File: src/rtl/decoder_n_reg_if.sv
// Bus bundle for decoder_n_reg: decode/sweep controls in, registered enables and status out.
// The master drives requests; the slave (the decoder) returns the registered results.
interface decoder_n_reg_if #(
  parameter int SEL_W = 5,
  parameter int NOUT  = 2 ** SEL_W
);
  logic [SEL_W-1:0] in;
  logic             en;
  logic             stall;
  logic             flush;
  logic             sweep_start;
  logic [NOUT-1:0]  out;
  logic             busy;
  logic             sweep_done;

  modport master (
    output in, en, stall, flush, sweep_start,
    input  out, busy, sweep_done
  );

  modport slave (
    input  in, en, stall, flush, sweep_start,
    output out, busy, sweep_done
  );
endinterface

File: src/rtl/decoder_n_reg.sv
// Registered N-to-2^N one-hot decoder for register-file write enables, with stall/flush,
// hard-wired zero-register suppression and a sweep mode that walks one bit over every output.
module decoder_n_reg #(
  parameter int SEL_W    = 5,
  parameter int NOUT     = 2 ** SEL_W,
  parameter int ZERO_IDX = 31,
  parameter int ZERO_EN  = 1
) (
  input  logic           clk,
  input  logic           reset,
  decoder_n_reg_if.slave bus
);

  typedef enum logic {IDLE, SWEEP} state_t;

  state_t           state_q, state_d;
  logic [SEL_W-1:0] cnt_q,   cnt_d;
  logic [NOUT-1:0]  out_q,   out_d;
  logic             busy_q,  busy_d;
  logic             done_q,  done_d;

  // The zero register never gets a write enable, whichever mode asks for it.
  function automatic logic [NOUT-1:0] onehot(input logic [SEL_W-1:0] idx);
    onehot = '0;
    if (!((ZERO_EN != 0) && (int'(idx) == ZERO_IDX))) onehot[idx] = 1'b1;
  endfunction

  // NOTE: every always_comb output gets a default first so no path can infer a latch.
  always_comb begin
    state_d = state_q;
    cnt_d   = cnt_q;
    out_d   = out_q;
    done_d  = 1'b0;
    unique case (state_q)
      IDLE: begin
        if (bus.flush) begin
          out_d = '0;
        end else if (bus.stall) begin
          // hold; a sweep request under stall is dropped, not queued
        end else if (bus.sweep_start) begin
          state_d = SWEEP;
          cnt_d   = '0;
          out_d   = onehot('0);
        end else begin
          out_d = bus.en ? onehot(bus.in) : '0;
        end
      end
      SWEEP: begin
        if (bus.flush) begin
          state_d = IDLE;
          cnt_d   = '0;
          out_d   = '0;
        end else if (bus.stall) begin
          // hold the current index for another cycle
        end else if (cnt_q == SEL_W'(NOUT - 1)) begin
          state_d = IDLE;
          cnt_d   = '0;
          out_d   = '0;
          done_d  = 1'b1;
        end else begin
          cnt_d = cnt_q + SEL_W'(1);
          out_d = onehot(cnt_q + SEL_W'(1));
        end
      end
      default: begin
        state_d = IDLE;
        cnt_d   = '0;
        out_d   = '0;
      end
    endcase
    busy_d = (state_d == SWEEP);
  end

  // NOTE: sequential state uses non-blocking assignments so every flop samples pre-edge values.
  always_ff @(posedge clk or negedge reset) begin
    if (!reset) begin
      state_q <= IDLE;
      cnt_q   <= '0;
      out_q   <= '0;
      busy_q  <= 1'b0;
      done_q  <= 1'b0;
    end else begin
      state_q <= state_d;
      cnt_q   <= cnt_d;
      out_q   <= out_d;
      busy_q  <= busy_d;
      done_q  <= done_d;
    end
  end

  assign bus.out        = out_q;
  assign bus.busy       = busy_q;
  assign bus.sweep_done = done_q;

endmodule

File: src/flat_wrapper.sv
// flat-port wrapper written by rule: the top's interface ports become plain ports
module decoder_n_reg_flat 
#(
  parameter int SEL_W    = 5,
  parameter int NOUT     = 2 ** SEL_W,
  parameter int ZERO_IDX = 31,
  parameter int ZERO_EN  = 1
)
  (clk, reset, bus_in, bus_en, bus_stall, bus_flush, bus_sweep_start, bus_out, bus_busy, bus_sweep_done);
  decoder_n_reg_if #(.SEL_W(SEL_W), .NOUT(NOUT)) bus_i ();
  input  logic clk;
  input  logic reset;
  input wire logic [$bits(bus_i.in)-1:0] bus_in;
  input wire logic [$bits(bus_i.en)-1:0] bus_en;
  input wire logic [$bits(bus_i.stall)-1:0] bus_stall;
  input wire logic [$bits(bus_i.flush)-1:0] bus_flush;
  input wire logic [$bits(bus_i.sweep_start)-1:0] bus_sweep_start;
  output wire logic [$bits(bus_i.out)-1:0] bus_out;
  output wire logic [$bits(bus_i.busy)-1:0] bus_busy;
  output wire logic [$bits(bus_i.sweep_done)-1:0] bus_sweep_done;
  assign bus_i.in = bus_in;
  assign bus_i.en = bus_en;
  assign bus_i.stall = bus_stall;
  assign bus_i.flush = bus_flush;
  assign bus_i.sweep_start = bus_sweep_start;
  assign bus_out = bus_i.out;
  assign bus_busy = bus_i.busy;
  assign bus_sweep_done = bus_i.sweep_done;
  decoder_n_reg #(.SEL_W(SEL_W), .NOUT(NOUT), .ZERO_IDX(ZERO_IDX), .ZERO_EN(ZERO_EN)) u_core (.clk(clk), .reset(reset), .bus(bus_i));
endmodule
File: config.mk
export PLATFORM = asap7
export DESIGN_NAME = decoder_n_reg_flat
export DESIGN_NICKNAME = d
export VERILOG_FILES = /design/src/rtl/decoder_n_reg_if.sv /design/src/rtl/decoder_n_reg.sv /design/src/flat_wrapper.sv
export SDC_FILE = /design/constraint.sdc
export NUM_CORES = 1
export LEC_CHECK = 0
export BUFFER_PORTS_ARGS = -buffer_cell BUFx2_ASAP7_75t_R
export CORE_MARGIN = 0.75
export CORE_UTILIZATION = 40
export CORNER = BC
export CTS_BUF_LIST = BUFx4_ASAP7_75t_R
export DETAILED_ROUTE_END_ITERATION = 16
export PLACE_DENSITY = 0.73
export SETUP_SLACK_MARGIN = 15.0
export SLEW_MARGIN = 20
export SYNTH_ARGS = -nofsm -noshare
export SYNTH_HDL_FRONTEND = slang
export SYNTH_SLANG_ARGS = --single-unit
File: constraint.sdc
# times in ps, capacitances in fF
create_clock -name clk -period 160 [get_ports clk]
set_clock_uncertainty 5 [all_clocks]
set_input_delay 8 -clock clk [delete_from_list [all_inputs] [get_ports clk]]
set_output_delay 8 -clock clk [all_outputs]
set_load 2 [all_outputs]
==> results of run 1 <==
[Yosys cell counts (all sizes together)]
library cell  count
XNOR2             1
AND3             29
AOI21             1
OAI21             3
TIEHI             1
AND4             10
OR3               4
OA22             10
DFFASRHQN        38
AOI211            1
AO22              1
AO222             5
OA21              5
AO211             1
OA211             2
AO21             12
INV              45
OR5               1
AO221             6
OR2               5
BUF              17
NAND2             3
AND5              6
TIELO             1
AO32             16
AND2             13
NOR2              9
[layout by cell type, fill, tap and decap left out, drive strengths merged]
cell type	Yosys	routed
AO211	1	1
OA211	2	2
AO21	12	12
NAND2	3	3
AND4	10	10
AOI21	1	1
DFFASRHQN	38	38
AO221	6	6
AND2	13	13
OA21	5	5
INV	45	46
AO32	16	16
TIELO	1	1
OR2	5	5
NOR2	9	9
OAI21	3	3
OR5	1	1
OA22	10	10
AND3	29	29
OR3	4	4
AO22	1	1
TIEHI	1	38
AOI211	1	1
AND5	6	6
XNOR2	1	1
BUF	17	91
AO222	5	5
[cells by family after synthesis]
family / count (synthesis)
simple gates: 80
compound gates: 63
buf+inv: 62
flops: 38
other cells: 2
xor+xnor: 1
[final timing paths]
check	slack, ps	end	cells past startpoint
max	-7	u_core.bus.out[2]$_DFFE_PN0P_	5
min	4	u_core.bus.out[20]$_DFFE_PN0P_	5
max reg2reg	-7	u_core.bus.out[2]$_DFFE_PN0P_	5
min reg2reg	35	u_core.bus.out[20]$_DFFE_PN0P_	1
max in group asynchronous	105	u_core.bus.out[20]$_DFFE_PN0P_	5
min in group asynchronous	5	u_core.bus.out[12]$_DFFE_PN0P_	5
[final cells by class]
| cell class | instances | area share |
|---|---|---|
| clock buffers | 7 | 0.01583 |
| inverters | 45 | 0.04620 |
| flip-flops and latches | 38 | 0.3192 |
| repair buffers | 84 | 0.1577 |
| well taps | 68 | 0.04394 |
| clock inverters | 1 | 0.001616 |
| tie cells | 39 | 0.03780 |
| multi-input cells | 144 | 0.3777 |
[power by group]
group	internal, mW	total, mW	switching [mW]
registers	0.227	0.231	0.00457
clock network	0.108	0.227	0.119
logic	0.0618	0.150	0.0883
total	0.396	0.608	0.212
[sequential cells by signal, indices dropped and copies added, names as in the netlist]
register / flops
u_core.bus.out: 31
u_core.bus.sweep_done: 1
u_core.state_q: 1
u_core.cnt_q: 5
[what timing repair did]
action / 4_1_cts / 5_1_grt
gates cloned: 0 / 0
endpoints found under the hold margin: 43 / 0
setup buffers: 8 / 2
endpoints found under the setup margin: 37 / 38
gates resized for setup: 12 / 0
pin swaps: 26 / 7
hold buffers: 10 / 0
[layer usage]
metal,share of wire,GRT usage,vias up
M3,0.50,0.1919,216
M2,0.36,0.1977,1611
M5,0.024,0.01818,0
M4,0.12,0.02818,32
M7,0,0,-
M6,0,0,0
M1,-,-,1066
[worst reg2reg max path, stage by stage, from the launching register on]
cell and delay (ps):
DFFASRHQNx1 44, BUFx6f 18, OR5x1 40, OAI21x1 12, AND3x1 19, AO221x2 16
[stage by stage]
step | total power [mW] | std cells | worst slack [ps] | TNS, ps
floorplan | 0.3345 | 283 | -0.5294 | -0.9243
global route | 0.6273 | 426 | -11.67 | -139.7
detailed placement | 0.3713 | 398 | -7.378 | -24.98
finish | 0.6083 | 426 | -7.445 | -72.57
CTS | 0.6092 | 424 | -5.401 | -37.58
global placement | 0.3696 | 398 | -3.929 | -8.242
==> results.sh, run 1 <==
export IMPL_dp_final_hpwl_um=622.1
export IMPL_clock_fmax_mhz=5972
export IMPL_grt_ovfl_total=0
export IMPL_synth_comb_area_leader="simple AND/OR/NAND/NOR gates"
export IMPL_crit_arrival_ps=191
export IMPL_ios=45
export IMPL_utilization=0.5323
export IMPL_violations="negative setup slack"
export IMPL_worst_path_max_delay_cell="DFFASRHQNx1"
export IMPL_fin_area_um2=45.13
export IMPL_dpl_instance_area_um2=41.98
export IMPL_critPathMaxStageDelay_ps=44
export IMPL_num_vias=2925
export IMPL_finalHoldViolCount=0
export IMPL_synth_seq_cells=38
export IMPL_grt_first_pass_wirelength_um=1308
export IMPL_syn_avg_cell_area_um2=0.1401
export IMPL_regArea_um2=14.41
export IMPL_path_buf_inv=1
export IMPL_antenna_cells=0
export IMPL_synth_area_leaders="DFFASRHQNx1, AND3x1, AO32x1"
export IMPL_dieHeight_um=10.78
export IMPL_cp_startpoint="u_core.cnt_q[2]$_DFFE_PN0P_"
export IMPL_endpoint_kind="flip-flop"
export IMPL_vdd_ir_drop_max_uv=4723
export IMPL_fillers=459
export IMPL_fp_dieArea_um2=116.3
export IMPL_path_delay_family="simple AND/OR/NAND/NOR gates"
export IMPL_gp_congestion=0.5762
export IMPL_drive_above_1_share=0.4302
export IMPL_relSlewSlack=0.6806
export IMPL_wl_m3_um=417
export IMPL_cp_max_fo=6
export IMPL_finalWorstSetupSlack_ps=-7.445
export IMPL_timing_rr_start="u_core.cnt_q[2]$_DFFE_PN0P_"
export IMPL_wl_m2_um=299
export IMPL_maxCapViolations=0
export IMPL_yosys_area_share_adder=0
export IMPL_drt_wirelength_per_cell_um=1.958
export IMPL_seq_area_frac_synth=0.4179
export IMPL_fin_nets=368
export IMPL_synth_xor_area_share=0.005076
export IMPL_area_delta_synth_final_pct=30.92
export IMPL_netlist_instances=246
export IMPL_required_ps=184
export IMPL_ys_warn_count=1
export IMPL_finalCritPeriodShare=1.047
export IMPL_max_slew_worst_pin_slew_ps=102.2
export IMPL_startpoint_type="flip-flop"
export IMPL_setup_viol=25
export IMPL_cts_max_path_buffers=2
export IMPL_grtUsageTotal=0.08989
export IMPL_multi_input_area_um2=17.04
export IMPL_synth_compound_area_frac=0.2301
export IMPL_cts_buffers=5
export IMPL_vias_per_cell=6.866
export IMPL_dr_pass1_iters=4
export IMPL_initialDrtViolationCount=119
export IMPL_std_cell_rows=34
export IMPL_cts_tree="done"
export IMPL_status="finished with violations"
export IMPL_insertion_delay_ps=43
export IMPL_yosysTopAreaCell="DFFASRHQNx1"
export IMPL_wl_um=834
export IMPL_drc=0
export IMPL_holdCritPathClass="input port to flip-flop"
export IMPL_clk_pin_slew_ps=17
export IMPL_pwr_density_cell_nw_per_um2=13480
export IMPL_cts_root_buf="BUFx4"
export IMPL_die_w_um=10.78
export IMPL_path_class="flip-flop to flip-flop"
export IMPL_grt_max_degree=33
export IMPL_ant_nets=0
export IMPL_hold_start="bus_in[3]"
export IMPL_slew_violations=0
export IMPL_leakage_nw=24.94
export IMPL_wl_m4_um=97
export IMPL_rsz0062_at_grt="true"
export IMPL_path_cells="BUFx6f -> OR5x1 -> OAI21x1 -> AND3x1 -> AO221x2"
export IMPL_cts_sinks=38
export IMPL_ctsHtreeMaxLevel=2
export IMPL_yosys_area_share_simple=0.2360
export IMPL_synth_area_um2=34.47
export IMPL_grt_pass1_vias=2707
export IMPL_fin_hold_ws_ps=4.078
export IMPL_io_buffers=43
export IMPL_synthDistinctLibCells=41
export IMPL_yosys_area_top_type_share=0.4179
export IMPL_period_minus_slack_ps=167.4
export IMPL_core_area_um2=84.77
export IMPL_start_util=0.4066
Power figures use the tool's default switching activity.
==> run 2: changes to the inputs <==
--- a/config.mk
+++ b/config.mk
@@ -6,12 +6,14 @@
 export NUM_CORES = 1
 export LEC_CHECK = 0
 export BUFFER_PORTS_ARGS = -buffer_cell BUFx2_ASAP7_75t_R
+export CELL_PAD_IN_SITES_DETAIL_PLACEMENT = 0
+export CELL_PAD_IN_SITES_GLOBAL_PLACEMENT = 1
 export CORE_MARGIN = 0.75
 export CORE_UTILIZATION = 40
 export CORNER = BC
 export CTS_BUF_LIST = BUFx4_ASAP7_75t_R
 export DETAILED_ROUTE_END_ITERATION = 16
-export PLACE_DENSITY = 0.73
+export PLACE_DENSITY = 0.85
 export SETUP_SLACK_MARGIN = 15.0
 export SLEW_MARGIN = 20
 export SYNTH_ARGS = -nofsm -noshare
==> run 2 against run 1 <==
Against the previous run: the run ends with negative hold slack, negative setup slack unresolved; worst hold slack got worse by 7.3 ps; utilization increased by 0.88 points; critical path depth unchanged; cell count increased by 2.1%; largest cell class unchanged.
==> results.sh, run 2 (same netlist as run 1, synthesis figures left out) <==
export IMPL_power_frac_clock=0.355
export IMPL_ff2ff_setup_slack_ps=-7
export IMPL_endpoint_kind="flip-flop"
export IMPL_timing_rr_start="u_core.cnt_q[1]$_DFFE_PN0P_"
export IMPL_path_cells="BUFx6f -> OR5x1 -> OAI21x1 -> AND3x1 -> AO221x2"
export IMPL_max_slew_worst_pin_slew_ps=146.2
export IMPL_grt_max_degree=39
export IMPL_status="finished with violations"
export IMPL_fin_area_um2=45.87
export IMPL_required_ps=184
export IMPL_internal_power_mw=0.3863
export IMPL_drc=0
export IMPL_utilization=0.5411
export IMPL_grt_first_pass_wirelength_um=1302
export IMPL_final_cell_mix="BUFx2, INVx1, DFFASRHQNx1, TIEHIx1, BUFx3"
export IMPL_antenna_cells=0
export IMPL_die_w_um=10.78
export IMPL_cts_tree="done"
export IMPL_path_class="flip-flop to flip-flop"
export IMPL_power_switching_fraction=0.3530
export IMPL_finalHoldViolCount=3
export IMPL_fp_dieArea_um2=116.3
export IMPL_cp_startpoint="u_core.cnt_q[1]$_DFFE_PN0P_"
export IMPL_period_minus_slack_ps=167.3
export IMPL_leakage_nw=26.36
export IMPL_dieHeight_um=10.78
export IMPL_slew_violations=0
export IMPL_holdCritPathClass="input port to asynchronous set/reset pin"
export IMPL_cts_root_buf="BUFx4"
export IMPL_rsz0062_at_grt="true"
export IMPL_cts_buffers=5
export IMPL_maxCapViolations=0
export IMPL_startpoint_type="flip-flop"
export IMPL_clk_pin_slew_ps=17
export IMPL_cts_max_path_buffers=2
export IMPL_core_area_um2=84.77
export IMPL_path_buf_inv=1
export IMPL_wl_um=816
export IMPL_pwr_share_comb=0.257
export IMPL_grt_pass1_vias=2670
export IMPL_r2r_cells=5
export IMPL_finalWorstSetupSlack_ps=-7.317
export IMPL_vdd_ir_drop_max_uv=5092
export IMPL_finalCritPeriodShare=1.046
export IMPL_vias_per_cell=6.754
export IMPL_grt_ovfl_total=0
export IMPL_violations="negative hold slack, negative setup slack"
export IMPL_dpl_instance_area_um2=42.44
export IMPL_dr_pass1_iters=4
export IMPL_crit_arrival_ps=191
export IMPL_relSlewSlack=0.5432
export IMPL_largest_reg_flops=31
export IMPL_switchingPower_mw=0.2108
export IMPL_start_util=0.4066
export IMPL_critPathMaxStageDelay_ps=44
export IMPL_area_delta_synth_final_pct=33.08
export IMPL_fin_hold_ws_ps=-3.199
export IMPL_path_delay_family="simple AND/OR/NAND/NOR gates"
export IMPL_grtUsageTotal=0.08935
export IMPL_fin_nets=377
export IMPL_timing_rr_end="u_core.bus.out[2]$_DFFE_PN0P_"
export IMPL_ios=45
export IMPL_cts_sinks=38
export IMPL_io_buffers=43
export IMPL_setup_viol=24
export IMPL_layout_commonest_cell="BUFx2"
export IMPL_ant_nets=0
export IMPL_place_ws_ps=-5.289
export IMPL_cp_max_fo=8
export IMPL_dp_final_hpwl_um=621.6
export IMPL_clock_fmax_mhz=5977
export IMPL_gp_congestion=0.5616
export IMPL_insertion_delay_ps=42
export IMPL_worst_path_stages=5
export IMPL_num_vias=2938
export IMPL_pwr_density_cell_nw_per_um2=13020
export IMPL_drt_wirelength_per_cell_um=1.876
export IMPL_worst_path_max_delay_cell="DFFASRHQNx1"
export IMPL_seqPwrFrac=0.387
export IMPL_drive_above_1_share=0.4469
export IMPL_std_cell_rows=34
export IMPL_initialDrtViolationCount=72
export IMPL_ctsHtreeMaxLevel=2
## run 2: cell types whose count changed in the layout (fill, tap and decap cells not counted), moves of 2 or more
cell and change:
INVx2 +2, BUFx2 -2, BUFx3 +8, BUFx6f +2
## run 2: layout make-up
| cell class | instances | area (µm²) |
|---|---|---|
| Multi-Input combinational cell | 144 | 16.88 |
| Tap cell | 68 | 1.983 |
| Fill cell | 449 | 38.90 |
| Inverter | 45 | 2.085 |
| Clock buffer | 6 | 0.6124 |
| Tie cell | 39 | 1.706 |
| Clock inverter | 2 | 0.1166 |
| Sequential cell | 38 | 14.41 |
| Timing Repair Buffer | 93 | 8.077 |
## run 2: timing repair
action,CTS,global route
gates resized for setup,12,4
setup endpoints to repair,37,39
pin swaps,30,15
hold buffers,8,0
setup buffers,9,6
endpoints found under the hold margin,44,0
## run 2: worst max path at each step
stage | to | slack, ps
2_1_floorplan | u_core.bus.out[17]$_DFFE_PN0P_ | -0.5
3_3_place_gp | u_core.bus.out[3]$_DFFE_PN0P_ | -3
3_5_place_dp | u_core.bus.out[3]$_DFFE_PN0P_ | -5
4_1_cts | u_core.bus.out[2]$_DFFE_PN0P_ | -6
5_1_grt | u_core.bus.out[2]$_DFFE_PN0P_ | -10
6_report | u_core.bus.out[2]$_DFFE_PN0P_ | -7
## run 2: layer usage
| layer | vias up | track usage | wire length [µm] |
|---|---|---|---|
| M6 | 0 | 0 | 0 |
| M7 | - | 0 | 0 |
| M1 | 1084 | - | - |
| M2 | 1623 | 0.2053 | 307 |
| M4 | 25 | 0.02569 | 90 |
| M3 | 206 | 0.1850 | 402 |
| M5 | 0 | 0.01818 | 17 |
## run 2: power groups by stage
stage                     sequential [mW]  clock [mW]  combinational [mW]
after floorplan                     0.237           0              0.0976
after global placement              0.237           0               0.135
after detailed placement            0.238           0               0.136
after CTS                           0.232       0.216               0.151
after global routing                0.232       0.227               0.161
final                               0.231       0.212               0.154
## run 2: tightest hold or removal path: cells and delay by family
family / cells / cell delay (ps)
buffers and inverters: 3 / 64
## run 2: stage by stage
| stage | instances | TNS [ps] | total power [mW] |
|---|---|---|---|
| after floorplan | 283 | -0.9243 | 0.3345 |
| after global placement | 404 | -7.263 | 0.3726 |
| after detailed placement | 404 | -15.32 | 0.3740 |
| after CTS | 429 | -31.63 | 0.5981 |
| after global routing | 435 | -141.2 | 0.6194 |
| final | 435 | -69.61 | 0.5971 |
==> run 3: changes to the inputs <==
--- a/config.mk
+++ b/config.mk
@@ -13,7 +13,7 @@
 export CORNER = BC
 export CTS_BUF_LIST = BUFx4_ASAP7_75t_R
 export DETAILED_ROUTE_END_ITERATION = 16
-export PLACE_DENSITY = 0.85
+export PLACE_DENSITY = 0.83
 export SETUP_SLACK_MARGIN = 15.0
 export SLEW_MARGIN = 20
 export SYNTH_ARGS = -nofsm -noshare
==> constraint.sdc (replaced) <==
# times in ps, capacitances in fF
create_clock -name clk -period 220 [get_ports clk]
set_clock_uncertainty 5 [all_clocks]
set_input_delay 11 -clock clk [delete_from_list [all_inputs] [get_ports clk]]
set_output_delay 11 -clock clk [all_outputs]
set_load 2 [all_outputs]
==> run 3 against run 2 <==
Against the previous run: the flow finishes with violations (negative hold slack); highest routed layer unchanged; first-iteration DRC count unchanged; critical endpoint is now u_core.bus.out[17]$_DFFE_PN0P_; sequential share of layout area increased by 3.7 points; total power decreased by 30%; global-route usage decreased by 0.30 points.
==> results.sh, run 3 (same netlist as run 1, synthesis figures left out) <==
export IMPL_status="finished with violations"
export IMPL_ant_nets=0
export IMPL_path_delay_family="flip-flops"
export IMPL_rsz0062_at_grt="false"
export IMPL_grt_max_degree=30
export IMPL_clock_fmax_mhz=5213
export IMPL_grtUsageTotal=0.08636
export IMPL_core_area_um2=84.77
export IMPL_cp_max_fo=11
export IMPL_path_cells="OR3x2 -> OR2x6 -> OAI21x1 -> AO222x2"
export IMPL_antenna_cells=0
export IMPL_wl_um=788
export IMPL_grt_pass1_vias=2475
export IMPL_crit_arrival_ps=217
export IMPL_cts_buffers=5
export IMPL_startpoint_type="flip-flop"
export IMPL_path_buf_inv=0
export IMPL_wl_m4_um=101
export IMPL_required_ps=245
export IMPL_drt_wirelength_per_cell_um=1.995
export IMPL_critPathMaxStageDelay_ps=71
export IMPL_initialDrtViolationCount=72
export IMPL_area_delta_synth_final_pct=18.99
export IMPL_violations="negative hold slack"
export IMPL_grt_ovfl_total=0
export IMPL_max_slew_worst_pin_slew_ps=107.0
export IMPL_worst_path_max_delay_cell="DFFASRHQNx1"
export IMPL_pwr_density_cell_nw_per_um2=10120
export IMPL_fp_dieArea_um2=116.3
export IMPL_dr_pass1_iters=4
export IMPL_drc=0
export IMPL_path_class="flip-flop to flip-flop"
export IMPL_drive_above_1_share=0.3609
export IMPL_clk_pin_slew_ps=18
export IMPL_endpoint_kind="flip-flop"
export IMPL_die_w_um=10.78
export IMPL_wl_m2_um=290
export IMPL_maxCapViolations=0
export IMPL_cts_resized=0
export IMPL_fin_nets=337
export IMPL_dieHeight_um=10.78
export IMPL_finalHoldViolCount=4
export IMPL_dp_final_hpwl_um=589.6
export IMPL_insertion_delay_ps=43
export IMPL_dp_cells=380
export IMPL_final_cell_mix="BUFx2, INVx1, DFFASRHQNx1, TIEHIx1, AND3x1"
export IMPL_ctsHoldBuffers=7
export IMPL_largest_reg_flops=31
export IMPL_post_cts_setup_buffer_count=0
export IMPL_cts_root_buf="BUFx4"
export IMPL_stdcell_count=395
export IMPL_relSlewSlack=0.6655
export IMPL_cts_tree="done"
export IMPL_cts_sinks=38
export IMPL_start_util=0.4066
export IMPL_setup_viol=0
export IMPL_grt_first_pass_wirelength_um=1236
export IMPL_period_minus_slack_ps=191.8
export IMPL_slew_violations=0
export IMPL_io_buffers=43
export IMPL_gp_congestion=0.5847
export IMPL_vias_per_cell=6.947
export IMPL_num_vias=2744
export IMPL_layout_commonest_cell="BUFx2"
export IMPL_leakage_nw=19.60
export IMPL_fin_hold_ws_ps=-4.597
export IMPL_wl_m3_um=375
export IMPL_setup_tns_final_ps=0
export IMPL_ctsHtreeMaxLevel=2
export IMPL_highest_layer="M5"
export IMPL_vdd_ir_drop_max_uv=2529
export IMPL_ios=45
export IMPL_cts_max_path_buffers=2
export IMPL_std_cell_rows=34
export IMPL_holdCritPathClass="input port to asynchronous set/reset pin"
export IMPL_finalCritPeriodShare=0.8719
## run 3: cell count changes in the layout (fill, tap and decap cells not counted), moves of 2 or more
cell | before | now
AND2x2 | 11 | 13
AND3x4 | 2 | 0
INVx3 | 0 | 3
INVx2 | 4 | 2
BUFx6f | 11 | 0
AND2x4 | 2 | 0
AND3x1 | 26 | 28
BUFx3 | 31 | 3
## run 3: cell type report
class / instances / area [µm²]
clock buffers: 5 / 0.5103
repair buffers: 53 / 3.907
tie cells: 39 / 1.706
clock inverters: 3 / 0.2041
flip-flops and latches: 38 / 14.41
multi-input cells: 144 / 16.24
well taps: 68 / 1.983
inverters: 45 / 2.056
fillers: 460 / 43.75
## run 3: final timing paths
path | endpoint | slack, ps | depth (start not counted) | start
max | u_core.bus.out[17]$_DFFE_PN0P_ | 28 | 4 | u_core.cnt_q[0]$_DFFE_PN0P_
min | u_core.bus.out[11]$_DFFE_PN0P_ | -5 | 3 | reset
max reg2reg | u_core.bus.out[17]$_DFFE_PN0P_ | 28 | 4 | u_core.cnt_q[0]$_DFFE_PN0P_
min reg2reg | u_core.bus.out[20]$_DFFE_PN0P_ | 35 | 1 | u_core.bus.out[20]$_DFFE_PN0P_
max in group asynchronous | u_core.cnt_q[3]$_DFFE_PN0P_ | 161 | 4 | reset
min in group clk | u_core.bus.out[20]$_DFFE_PN0P_ | 3 | 5 | bus_in[3]
## run 3: worst reg2reg max path, stage delays in order, from the launching register on
cell	delay, ps
DFFASRHQNx1	71
OR3x2	45
OR2x6	23
OAI21x1	13
AO222x2	22
## run 3: stage by stage
stage | setup slack (ps) | cell area (µm²) | utilization | total power, mW
2_1_floorplan | 57.76 | 36.09 | - | 0.2413
3_3_place_gp | 35.78 | 39.79 | 0.4694 | 0.2602
3_5_place_dp | 33.22 | 39.79 | 0.4694 | 0.2607
4_1_cts | 29.53 | 41.01 | 0.4838 | 0.4161
5_1_grt | 25.11 | 41.01 | 0.4838 | 0.4297
6_report | 28.19 | 41.01 | 0.4838 | 0.4153
## run 3: where the power goes
| part | total, mW | internal (mW) | switching [mW] | leakage [nW] |
|---|---|---|---|---|
| Combinational | 0.0866 | 0.0326 | 0.0539 | 15.2 |
| Sequential | 0.173 | 0.165 | 0.00799 | 3.91 |
| Clock | 0.156 | 0.0609 | 0.0952 | 0.511 |
| Total | 0.415 | 0.258 | 0.157 | 19.6 |
## run 3: metal layers
layer	track usage	vias up
M1	-	1003
M4	0.01962	36
M5	0.01966	0
M3	0.1730	231
M2	0.2084	1474
M7	0	-
M6	0	0
